[src/rtl/gpio_input_conditioner.sv]
// gpio_input_conditioner: per-pin pad synchroniser, stable-count debouncer and rise/fall strobes.
// Define GPIO_EDGE_IRQ_EN to add the edge-interrupt pending register and the combined irq line.
module gpio_input_conditioner #(
    parameter int WIDTH           = 14,
    parameter int SYNC_STAGES     = 2,
    parameter int DEBOUNCE_CYCLES = 50000
) (
    input  logic             MainClk,
    input  logic             ResetN,
    input  logic [WIDTH-1:0] pad_in,
    input  logic [WIDTH-1:0] filter_en,
    output logic [WIDTH-1:0] clean_out,
    output logic [WIDTH-1:0] rise_pulse,
    output logic [WIDTH-1:0] fall_pulse,
    input  logic [WIDTH-1:0] rise_irq_en,
    input  logic [WIDTH-1:0] fall_irq_en,
    input  logic [WIDTH-1:0] irq_clear,
    output logic [WIDTH-1:0] irq_pending,
    output logic             irq
);
    localparam int CNT_W = $clog2(DEBOUNCE_CYCLES + 1);
    localparam logic [CNT_W-1:0] CNT_LAST = CNT_W'(DEBOUNCE_CYCLES - 1);

    logic [WIDTH-1:0] sync_chain [SYNC_STAGES];
    logic [WIDTH-1:0] sync_lvl;
    logic [WIDTH-1:0] stable;
    logic [WIDTH-1:0] stable_next;
    logic [WIDTH-1:0] rise_next;
    logic [WIDTH-1:0] fall_next;
    logic [CNT_W-1:0] cnt      [WIDTH];
    logic [CNT_W-1:0] cnt_next [WIDTH];
    logic [CNT_W:0]   step_pin;

    // Returns {next_stable, next_cnt}; any sample matching the held level restarts the count.
    function automatic logic [CNT_W:0] debounce_step(
        input logic             filt,
        input logic             smp,
        input logic             cur,
        input logic [CNT_W-1:0] cnt_cur
    );
        if (!filt)
            return {smp, CNT_W'(0)};
        if (smp == cur)
            return {cur, CNT_W'(0)};
        if (cnt_cur == CNT_LAST)
            return {smp, CNT_W'(0)};
        return {cur, cnt_cur + CNT_W'(1)};
    endfunction

    // Synchroniser stage: the only logic that ever sees pad_in.
    always_ff @(posedge MainClk or negedge ResetN) begin
        if (!ResetN) begin
            for (int s = 0; s < SYNC_STAGES; s++)
                sync_chain[s] <= '0;
        end else begin
            sync_chain[0] <= pad_in;
            for (int s = 1; s < SYNC_STAGES; s++)
                sync_chain[s] <= sync_chain[s-1];
        end
    end

    assign sync_lvl = sync_chain[SYNC_STAGES-1];

    always_comb begin
        stable_next = stable;
        step_pin    = '0;
        for (int i = 0; i < WIDTH; i++) begin
            step_pin       = debounce_step(filter_en[i], sync_lvl[i], stable[i], cnt[i]);
            stable_next[i] = step_pin[CNT_W];
            cnt_next[i]    = step_pin[CNT_W-1:0];
        end
    end

    assign rise_next = ~stable & stable_next;
    assign fall_next = stable & ~stable_next;

    // Debounce/strobe stage: strobes register on the same edge as the new level.
    always_ff @(posedge MainClk or negedge ResetN) begin
        if (!ResetN) begin
            stable     <= '0;
            rise_pulse <= '0;
            fall_pulse <= '0;
            for (int i = 0; i < WIDTH; i++)
                cnt[i] <= '0;
        end else begin
            stable     <= stable_next;
            rise_pulse <= rise_next;
            fall_pulse <= fall_next;
            for (int i = 0; i < WIDTH; i++)
                cnt[i] <= cnt_next[i];
        end
    end

    assign clean_out = stable;

`ifdef GPIO_EDGE_IRQ_EN
    logic [WIDTH-1:0] pend_set;

    assign pend_set = (rise_next & rise_irq_en) | (fall_next & fall_irq_en);

    // Pending stage: a new event in the clearing cycle keeps the bit set.
    always_ff @(posedge MainClk or negedge ResetN) begin
        if (!ResetN) begin
            irq_pending <= '0;
            irq         <= 1'b0;
        end else begin
            irq_pending <= pend_set | (irq_pending & ~irq_clear);
            irq         <= |irq_pending;
        end
    end
`else
    logic unused_irq_inputs;

    assign unused_irq_inputs = ^{rise_irq_en, fall_irq_en, irq_clear};
    assign irq_pending       = '0;
    assign irq               = 1'b0;
`endif

endmodule

[config.mk]
export PLATFORM = asap7
export DESIGN_NAME = gpio_input_conditioner
export DESIGN_NICKNAME = d
export VERILOG_FILES = /design/src/rtl/gpio_input_conditioner.sv
export SDC_FILE = /design/constraint.sdc
export NUM_CORES = 1
export LEC_CHECK = 0
export ABC_AREA = 1
export BUFFER_PORTS_ARGS = -buffer_cell BUFx2_ASAP7_75t_R
export CAP_MARGIN = 40
export CORE_MARGIN = 1
export CORE_UTILIZATION = 45
export CORNER = BC
export DETAILED_ROUTE_END_ITERATION = 10
export MAX_ROUTING_LAYER = M5
export SLEW_MARGIN = 20
export SYNTH_ARGS = -nofsm -noshare
export SYNTH_HDL_FRONTEND = slang
export SYNTH_SLANG_ARGS = --single-unit
[constraint.sdc]
# times in ps, capacitances in fF
create_clock -name MainClk -period 240 [get_ports MainClk]
set_input_delay 12 -clock MainClk [delete_from_list [all_inputs] [get_ports MainClk]]
set_output_delay 12 -clock MainClk [all_outputs]
set_load 2 [all_outputs]
Word level (Yosys, flattened, before mapping). Cells that the tools add are included.

Logic and storage cells: 219. Input bits: 72. Register bits: 294. Output and inout bits: 57.

Bitwise operators: 4. Mux-type cells: 154. Equal/unequal tests: 28. Add/sub/neg operators: 14.

Operator list (count): $mux W17 (84); $add A16 B1 Y16 const B (14); $eq A16 B16 Y1 const B (14); $mux W1 (70); $and A14 B14 Y14 (2); $not A14 Y14 (2); $eq A1 B1 Y1 (14).

Depth between registers and ports, before layout. Gate-level depths: netlist (run 1).

Word-level depth: 10. Depth in mapped cells: 9. Mapped depth without buffers: 8.

Worst setup path before layout (run 1). OpenSTA, ideal clock, no wires.

Path type: reg2reg. From: register cnt[188] (netlist name). To: register cnt[180] (netlist name). Setup time: 14.8 ps. Data required time: 225.2 ps. Buffers on the path: 1. Setup slack: 46.1 ps. Data arrival time: 179.0 ps. Clock period less this slack: 193.9 ps. Cell stages (with the launch flop): 9. Path through: DFFASRHQNx1 -> NAND2x2 -> NOR2x1 -> NAND2x1 -> NOR2x1 -> AOI21x1 -> NAND2x2 -> BUFx12f -> NOR2x2.

RTL lines: start, declared (RTL line 30) `logic [CNT_W-1:0] cnt [WIDTH];`; start signal, assigned by index (RTL line 90) `cnt[i] <= cnt_next[i];`.

==> flow_summary.json, run 1 <==
{
  "status": "finished, final reports clean",
  "grt.total_usage_pct": 9.50,
  "core_um2": 571,
  "routed.top_layer": "M5",
  "dieArea_um2": 681,
  "yosys.area.top_type": "DFFASRHQNx1",
  "cts_max_level": 1,
  "cts-root-buf": "BUFx8",
  "p_int_mw": 2.01,
  "syn_area_um2": 261,
  "setup_viol": 0,
  "r2r_start": "cnt[188]$_DFF_PN0_",
  "cp-endpoint": "cnt[191]$_DFF_PN0_",
  "std_cell_rows": 88,
  "hp-class": "primary input to register",
  "ys_seq_area_share_pct": 42.6,
  "dp_slack_ps": 25.8,
  "grt_pass1_wl_um": 6900,
  "clock_latency_ps": 69,
  "cts_tree": "done",
  "yosys_warnings": 1,
  "yosysTopAreaCellShare_pct": 42.6,
  "p_seq_share_pct": 39.3,
  "dpl.hpwl_um": 2840,
  "start_util_pct": 45.8,
  "drt_iter0_drc": 204,
  "worstPathArrival_ps": 265,
  "ys_ff_latch": 294,
  "p_sw_uw": 969,
  "numCtsBuffers": 18,
  "min_period_over_period_pct": 89.7,
  "die_w_um": 26.1,
  "power_density_nw_per_um2": 9850,
  "leakage_nw": 136,
  "r2r_cells": 7,
  "r2r_end": "cnt[191]$_DFF_PN0_",
  "portBuffers": 71,
  "first_pass_iters": 3,
  "diodes": 0,
  "regToRegSetupSlack_ps": 25,
  "async_flop_share_pct": 100,
  "drt-wirelength-per-cell_um": 1.56,
  "route.m3.wl_um": 2070,
  "syn_avg_cell_area_um2": 0.141,
  "via_count": 15600,
  "slew_headroom_pct": 33.1,
  "startpoint_type": "register",
  "synth_area_leaders": "DFFASRHQNx1 43%, NOR2x1 11%, NAND2x1 9.6%",
  "routedLengthm2_um": 1670,
  "gp_congestion": 0.592,
  "share_comb_of_total_power_pct": 13.1,
  "syn-instance-count": 1848,
  "tns_ps": 0,
  "drt-total-wl_um": 4010,
  "pwr-share-clk_pct": 47.6,
  "fin_worst_skew_ps": 9.07,
  "fin_ws_ps": 24.7,
  "ys_types": 33,
  "placed_area_um2": 283,
  "drc": 0,
  "critical_path_class": "register to register",
  "clk_pin_slew_ps": 13,
  "hold_slack_ps": 3.84,
  "cts.path.max_buffers": 3,
  "drtAntennaViolNets": 0,
  "synth_ff_type": "DFFASRHQNx1",
  "grt_max_degree": 74,
  "die_height_um": 26.1,
  "grt_pass1_vias": 15500,
  "hold_viol_final": 0,
  "layout.cells.non_filler": 2577,
  "wl_m4_um": 176,
  "period_minus_slack_ps": 215,
  "slew_violations": 0,
  "dp.cells": 2377,
  "tightest_slew_ps": 214,
  "clkSinkCount": 294,
  "io_pins": 129,
  "drive_above_1_share_pct": 22.6,
  "worst_ep_required_time_ps": 289,
  "maxCapViolCount": 0,
  "worstPathMaxFanout": 16,
  "vias_per_cell": 6.06,
  "max_freq_mhz": 4640,
  "final_nets": 2462,
  "final_area_um2": 303,
  "crit_start": "cnt[188]$_DFF_PN0_",
  "grt_overflow_total": 0,
  "crit_path_end_kind": "register",
  "rsz0062_at_grt": "false",
  "sw_frac_of_total_pct": 32.5,
  "syn2layout_area_growth_pct": 15.7,
  "vdd_drop_max_uv": 4930
}
==> final cells by class <==
class / count / area (µm²)
Clock inverter: 10 / 0.816
Timing Repair Buffer: 265 / 20.7
Tap cell: 176 / 5.13
Multi-Input combinational cell: 1220 / 132
Sequential cell: 294 / 111
Tie cell: 309 / 13.5
Clock buffer: 21 / 6.07
Inverter: 282 / 12.6
Fill cell: 3004 / 268
==> power groups by stage <==
| stage | clock [mW] | sequential, mW | combinational [mW] |
|---|---|---|---|
| after global placement | 0 | 1.20 | 0.330 |
| after detailed placement | 0 | 1.20 | 0.331 |
| after CTS | 1.46 | 1.17 | 0.393 |
| after global routing | 1.50 | 1.17 | 0.416 |
| final | 1.42 | 1.17 | 0.392 |
| after floorplan | 0 | 1.20 | 0.252 |
==> metrics by stage <==
step	total power, mW	util, %
detailed placement	1.53	49.6
CTS	3.02	53.0
finish	2.98	53.0
global route	3.09	53.0
floorplan	1.45	-
global placement	1.53	49.6
==> cells by family after synthesis <==
logic type	Yosys count	synth area share, %
AND/OR/NAND/NOR	939	36.6
AO/OA/AOI/OAI	187	8.28
buffers and inverters	332	6.73
other	2	0.0335
flip-flops	294	42.6
XOR/XNOR	94	5.77
==> cell usage after synthesis, types with 2 or more instances <==
library cell,number
NOR2x1,343
DFFASRHQNx1,294
NAND2x1,286
INVx1,263
AOI21x1,91
NAND3x1,66
OAI21x1,65
XOR2x2,60
NOR3x1,57
AND2x2,54
AND3x1,52
NOR2x2,46
XNOR2x2,34
BUFx2,29
INVx2,17
AO21x1,16
AND4x1,10
NAND2x2,10
OA211x2,8
AND3x4,7
BUFx3,7
BUFx4f,6
BUFx6f,5
OR4x1,5
OA21x2,4
AO31x2,3
BUFx12f,3
INVx3,2
==> state kept, by name, indices dropped and copies added (netlist names) <==
| register | cells |
|---|---|
| sync_chain | 14 |
| sync_lvl | 14 |
| clean_out | 14 |
| rise_pulse | 14 |
| fall_pulse | 14 |
| cnt | 224 |
==> worst min-delay path by stage <==
stage,cells past startpoint,end,from
after floorplan,0,clean_out[0]$_DFF_PN0_,ResetN
after global placement,1,sync_chain[23]$_DFF_PN0_,pad_in[9]
after detailed placement,1,sync_chain[14]$_DFF_PN0_,pad_in[0]
after CTS,6,rise_pulse[5]$_DFF_PN0_,filter_en[5]
after global routing,6,rise_pulse[5]$_DFF_PN0_,filter_en[5]
final,6,rise_pulse[5]$_DFF_PN0_,filter_en[5]
==> critical path: stages (launching register included) <==
cell,delay [ps]
DFFASRHQNx1,59
NAND2x2,19
NOR2x1,12
NAND2x1,12
NOR2x1,9
AOI21x1,24
NAND2x2,46
NOR2x1,14
==> placed cells by master (no fill, tap or decap), drive strengths merged <==
cell type,netlist,layout
AO21,16,16
AND2,54,54
TIELO,1,15
OA21,4,4
NAND2,296,296
AND3,60,60
OAI21,65,65
BUF,50,286
XNOR2,34,34
NOR2,389,389
DFFASRHQN,294,294
NOR3,57,57
NAND3,67,67
TIEHI,1,294
INV,282,292
OR3,1,1
OR4,5,5
AOI21,91,91
XOR2,60,60
AND4,10,10
AO31,3,3
OA211,8,8
==> per-layer routing <==
metal  up-vias  GRT usage (%)
M4          65           1.43
M3         317           15.9
M1        6407              -
M5           0           1.19
M6           0              -
M2        8828           16.9
M7           -              -
==> what timing repair did <==
item,4_1_cts,5_1_grt
hold buffers,169,0
setup buffers,0,0
endpoints found under the hold margin,293,0
Note: power is estimated with default switching activity, not from simulation.
==> run 2: changes to the inputs <==
--- a/config.mk
+++ b/config.mk
@@ -5,7 +5,7 @@
 export SDC_FILE = /design/constraint.sdc
 export NUM_CORES = 1
 export LEC_CHECK = 0
-export ABC_AREA = 1
+export ABC_AREA = 0
 export BUFFER_PORTS_ARGS = -buffer_cell BUFx2_ASAP7_75t_R
 export CAP_MARGIN = 40
 export CORE_MARGIN = 1
==> flow_summary.json, run 2 <==
{
  "postCtsResizedCells": 0,
  "synthSimpleGateAreaFrac_pct": 30.9,
  "final_nets": 1933,
  "cts_tree": "done",
  "synthAdderAreaFrac_pct": 0,
  "grt_pass1_wl_um": 5610,
  "cp-endpoint": "cnt[8]$_DFF_PN0_",
  "first_pass_iters": 3,
  "vias_per_cell": 6.37,
  "yosys.area.top_type": "DFFASRHQNx1",
  "syn_avg_cell_area_um2": 0.157,
  "ys_ff_latch": 294,
  "syn_area_um2": 200,
  "tns_ps": 0,
  "p_sw_uw": 895,
  "fin_worst_skew_ps": 4.62,
  "worstPathMaxFanout": 16,
  "layout_common_cells": "294 x DFFASRHQNx1, 294 x TIEHIx1, 249 x BUFx2",
  "hp-class": "primary input to register",
  "r2r_start": "cnt[0]$_DFF_PN0_",
  "leakage_nw": 111,
  "startpoint_type": "register",
  "syn-instance-count": 1272,
  "worst_ep_required_time_ps": 307,
  "r2r_end": "cnt[8]$_DFF_PN0_",
  "synth_most_common_cell": "DFFASRHQNx1",
  "setup_viol": 0,
  "worstPathCellList": "OR4x1 -> OR3x1 -> OR3x1 -> AND3x1 -> AND2x2",
  "tightest_slew_ps": 80.7,
  "status": "finished, final reports clean",
  "share_comb_of_total_power_pct": 12.2,
  "rsz0062_at_grt": "false",
  "synth_comb_area_leader": "simple AND/OR/NAND/NOR gates",
  "grt_max_degree": 66,
  "worstPathArrival_ps": 283,
  "synth_ff_type": "DFFASRHQNx1",
  "dpl.hpwl_um": 2170,
  "synth_area_leaders": "DFFASRHQNx1 56%, AND3x1 9.3%, NAND2x1 6.9%",
  "clk_pin_slew_ps": 12,
  "async_flop_share_pct": 100,
  "cts_max_level": 2,
  "cts.path.max_buffers": 3,
  "dieArea_um2": 533,
  "vdd_drop_max_uv": 7610,
  "synthTopCellsByCount": "294 x DFFASRHQNx1, 213 x AND3x1, 157 x NAND2x1",
  "drtAntennaViolNets": 0,
  "seq_area_um2": 111,
  "portBuffers": 71,
  "cp.depth": 5,
  "hold_viol_final": 0,
  "regToRegSetupSlack_ps": 24,
  "cts-root-buf": "BUFx4",
  "drc": 0,
  "via_count": 13000,
  "die_w_um": 23.1,
  "pwr-share-clk_pct": 50.6,
  "path_buf_inv": 0,
  "grt.total_usage_pct": 9.91,
  "critical_path_class": "register to register",
  "crit_path_end_kind": "register",
  "path_delay_family": "simple AND/OR/NAND/NOR gates",
  "syn2layout_area_growth_pct": 23.2,
  "maxCapViolCount": 0,
  "cpMostUsedCell": "OR3x1",
  "clkSinkCount": 294,
  "max_freq_mhz": 4630,
  "die_height_um": 23.1,
  "drt-total-wl_um": 3260,
  "max_stage_delay_ps": 56,
  "ys_seq_area_share_pct": 55.7,
  "yosys_warnings": 1,
  "core_um2": 438,
  "diodes": 0,
  "synth-compound-area-share_pct": 4.43,
  "gp_congestion": 0.577,
  "grt_overflow_total": 0,
  "multi_input_area_um2": 80.4,
  "drive_above_1_share_pct": 28.2,
  "crit_start": "cnt[0]$_DFF_PN0_",
  "fill_cells": 2304,
  "dp_slack_ps": 26.5,
  "min-delay-start": "filter_en[1]",
  "slew_headroom_pct": 74.8,
  "grt_pass1_vias": 12500,
  "regMostFlops": "cnt",
  "p_seq_share_pct": 37.2,
  "start_util_pct": 45.7,
  "std_cell_rows": 77,
  "numCtsBuffers": 36,
  "sw_frac_of_total_pct": 28.0,
  "synth-xor-area-share_pct": 4.81,
  "slew_violations": 0,
  "p_int_mw": 2.30,
  "yosysTopAreaCellShare_pct": 55.7,
  "ys_types": 30,
  "largest_reg_flops": 224,
  "drt_iter0_drc": 300,
  "io_pins": 129,
  "r2r_cells": 5,
  "power_density_nw_per_um2": 13000,
  "crit_slowest_cell": "DFFASRHQNx1",
  "clock_latency_ps": 72,
  "period_minus_slack_ps": 216,
  "min_period_over_period_pct": 90.1,
  "drt-wirelength-per-cell_um": 1.60,
  "fin_ws_ps": 23.9
}
## run 2: power by group through the flow
stage	logic [mW]	registers (mW)	clock network [mW]
detailed placement	0.324	1.21	0
CTS	0.386	1.19	1.66
global route	0.415	1.19	1.71
floorplan	0.224	1.22	0
global placement	0.322	1.21	0
finish	0.391	1.19	1.62
## run 2: kinds of logic (layout without fill, tap and decap cells)
family	count (synthesis)	count (layout)
compound gates	75	75
other cells	2	309
xor+xnor	60	60
simple gates	679	679
buf+inv	162	465
flops	294	294
## run 2: worst reg2reg max path, stage by stage, from the launching register on
cell         delay (ps)
DFFASRHQNx1          56
OR4x1                38
OR3x1                27
OR3x1                21
AND3x1               38
AND2x2               32
## run 2: layout make-up
| type | instances | share of cell area (%) |
|---|---|---|
| timing repair buffer | 283 | 8.94 |
| sequential | 294 | 45.2 |
| tie | 309 | 5.48 |
| tap | 154 | 1.82 |
| multi-input combinational | 814 | 32.6 |
| inverter | 123 | 2.18 |
| clock buffer | 59 | 3.78 |
## run 2: repair_timing
| action | 4_1_cts | 5_1_grt |
|---|---|---|
| hold buffers | 168 | 3 |
| endpoints found under the hold margin | 484 | 2 |
| setup buffers | 0 | 0 |
## run 2: through the flow
stage	area, µm²	util (%)	hold slack [ps]	cells	power [mW]
6_report	247	56.3	7.43	2036	3.20
5_1_grt	247	56.3	0.574	2036	3.32
4_1_cts	246	56.1	0.919	2031	3.23
3_5_place_dp	224	51.2	13.1	1804	1.54
3_3_place_gp	224	51.2	13.0	1804	1.54
2_1_floorplan	214	-	-4.90	1579	1.44
## run 2: worst min-delay path by stage
stage                     depth (start not counted)                  endpoint
final                                             7   rise_pulse[1]$_DFF_PN0_
after global routing                              7   rise_pulse[1]$_DFF_PN0_
after global placement                            1  sync_chain[19]$_DFF_PN0_
after floorplan                                   0    clean_out[0]$_DFF_PN0_
after CTS                                         7   rise_pulse[1]$_DFF_PN0_
after detailed placement                          1  sync_chain[19]$_DFF_PN0_
## run 2: per-layer routing
layer,up-vias,global-route usage (%),wire length (µm),share of wire [%]
M1,5164,-,-,-
M2,7303,18.1,1350,41
M3,409,15.3,1620,50
M4,96,2.24,213,6.5
M5,0,1.67,85,2.6
M6,0,-,0,0
M7,-,-,0,0
==> run 3: changes to the inputs <==
--- a/config.mk
+++ b/config.mk
@@ -8,11 +8,14 @@
 export ABC_AREA = 0
 export BUFFER_PORTS_ARGS = -buffer_cell BUFx2_ASAP7_75t_R
 export CAP_MARGIN = 40
+export CELL_PAD_IN_SITES_DETAIL_PLACEMENT = 2
+export CELL_PAD_IN_SITES_GLOBAL_PLACEMENT = 2
 export CORE_MARGIN = 1
-export CORE_UTILIZATION = 45
+export CORE_UTILIZATION = 42
 export CORNER = BC
 export DETAILED_ROUTE_END_ITERATION = 10
 export MAX_ROUTING_LAYER = M5
+export PLACE_DENSITY_LB_ADDON = 0.1
 export SLEW_MARGIN = 20
 export SYNTH_ARGS = -nofsm -noshare
 export SYNTH_HDL_FRONTEND = slang
==> flow_summary.json, run 3 (synthesis results as in run 2) <==
{
  "status": "finished, final reports clean",
  "io_pins": 129,
  "p_sw_uw": 925,
  "tightest_slew_ps": 110,
  "dieArea_um2": 568,
  "vdd_drop_max_uv": 10500,
  "worstPathMaxFanout": 7,
  "placed_area_um2": 225,
  "min_to": "sync_chain[23]$_DFF_PN0_",
  "grt_pass1_vias": 13400,
  "min_period_over_period_pct": 91.9,
  "clkSinkCount": 294,
  "dp_slack_ps": 23.9,
  "first_pass_iters": 4,
  "fin_ws_ps": 19.5,
  "portBuffers": 71,
  "grt.total_usage_pct": 11.3,
  "gp_congestion": 0.565,
  "r2r_cells": 5,
  "numCtsBuffers": 18,
  "slew_headroom_pct": 65.5,
  "slew_violations": 0,
  "max_freq_mhz": 4540,
  "rsz0062_at_grt": "false",
  "crit_slowest_cell": "DFFASRHQNx1",
  "worstPathCellList": "OR5x1 -> OR4x2 -> OR4x1 -> XOR2x2 -> AND2x2",
  "critical_path_class": "register to register",
  "via_count": 13300,
  "multi_input_area_um2": 80.4,
  "diodes": 0,
  "core_um2": 470,
  "start_util_pct": 42.6,
  "dpl.hpwl_um": 2570,
  "fill_cells": 3105,
  "cts_max_level": 1,
  "cts-root-buf": "BUFx8",
  "hold_depth": 6,
  "pwr-share-clk_pct": 49.3,
  "grt_overflow_total": 0,
  "sw_frac_of_total_pct": 29.6,
  "die_height_um": 23.8,
  "period_minus_slack_ps": 220,
  "drive_above_1_share_pct": 26.8,
  "drc": 0,
  "max_stage_delay_ps": 52,
  "std_cell_rows": 80,
  "final_nets": 1905,
  "syn2layout_area_growth_pct": 22.0,
  "crit_path_end_kind": "register",
  "clock_latency_ps": 68,
  "crit_start": "cnt[82]$_DFF_PN0_",
  "maxCapViolCount": 0,
  "worstPathArrival_ps": 274,
  "r2r_start": "cnt[82]$_DFF_PN0_",
  "final_util_pct": 52.0,
  "final_area_um2": 244,
  "clk_pin_slew_ps": 14,
  "r2r_end": "cnt[95]$_DFF_PN0_",
  "setup_viol": 0,
  "drt-wirelength-per-cell_um": 2.01,
  "cts.path.max_buffers": 3,
  "share_comb_of_total_power_pct": 12.7,
  "layout.cells.non_filler": 2005,
  "largest_reg_flops": 224,
  "seq_area_um2": 111,
  "postCtsResizedCells": 0,
  "drt-total-wl_um": 4040,
  "die_w_um": 23.8,
  "dp.cells": 1816,
  "cts_tree": "done",
  "min-delay-start": "pad_in[9]",
  "p_seq_share_pct": 38.0,
  "worst_ep_required_time_ps": 294,
  "grt_pass1_wl_um": 6700,
  "p_int_mw": 2.20,
  "drt_iter0_drc": 320,
  "drtAntennaViolNets": 0,
  "regToRegSetupSlack_ps": 20,
  "fin_worst_skew_ps": 6.44,
  "leakage_nw": 111,
  "regMostFlops": "cnt",
  "hp-class": "primary input to register",
  "power_density_nw_per_um2": 12800,
  "vias_per_cell": 6.65,
  "layout_common_cells": "294 x DFFASRHQNx1, 294 x TIEHIx1, 228 x BUFx2",
  "hold_viol_final": 0,
  "tns_ps": 0,
  "startpoint_type": "register",
  "grt_max_degree": 53
}
-- run 3: cell types whose count changed in the layout (fill, tap and decap cells not counted), sizes merged --
cell / before / now
BUF: 342 / 304
INV: 123 / 124
-- run 3: power groups by stage --
stage,Sequential [mW],Combinational [mW],Clock [mW]
detailed placement,1.21,0.330,0
CTS,1.19,0.389,1.56
global placement,1.21,0.326,0
global route,1.19,0.419,1.62
floorplan,1.22,0.224,0
finish,1.19,0.396,1.54
-- run 3: worst max path at each step --
stage                                     to  slack (ps)  depth (start not counted)
after floorplan            cnt[95]$_DFF_PN0_          11                          6
after detailed placement   cnt[95]$_DFF_PN0_          24                          5
after global placement     cnt[95]$_DFF_PN0_          25                          5
final                      cnt[95]$_DFF_PN0_          20                          5
after global routing        cnt[8]$_DFF_PN0_          12                          5
after CTS                 cnt[175]$_DFF_PN0_          21                          5
-- run 3: metrics by stage --
stage                     total power, mW  hold WS [ps]
after floorplan                      1.44         -4.90
after global placement               1.54          13.1
after detailed placement             1.54          13.1
after CTS                            3.14         0.265
after global routing                 3.23          2.09
final                                3.12          3.19
-- run 3: timing repair --
item / 4_1_cts / 5_1_grt
hold buffers: 156 / 0
setup buffers: 0 / 0
hold endpoints to repair: 423 / 0
-- run 3: final cells by class --
| cell class | count | area share, % |
|---|---|---|
| tap | 160 | 1.91 |
| clock inverter | 1 | 0.0298 |
| timing repair buffer | 273 | 8.66 |
| tie | 309 | 5.53 |
| inverter | 123 | 2.20 |
| sequential | 294 | 45.6 |
| multi-input combinational | 814 | 32.9 |
| clock buffer | 31 | 3.14 |
-- run 3: worst max-delay path, delay by kind of cell (launching register included) --
kind                      cells  cell delay (ps)
xor gates and xnor gates      1               26
and+or+nand+nor               4              127
DFF                           1               52
-- run 3: per-layer routing --
layer | routed length (µm) | global-route usage [%] | vias to the layer above
M1 | - | - | 5099
M2 | 1600 | 19.8 | 7792
M6 | 0 | - | 0
M7 | 0 | - | -
M3 | 2180 | 19.4 | 360
M4 | 171 | 1.52 | 84
M5 | 95 | 1.38 | 0
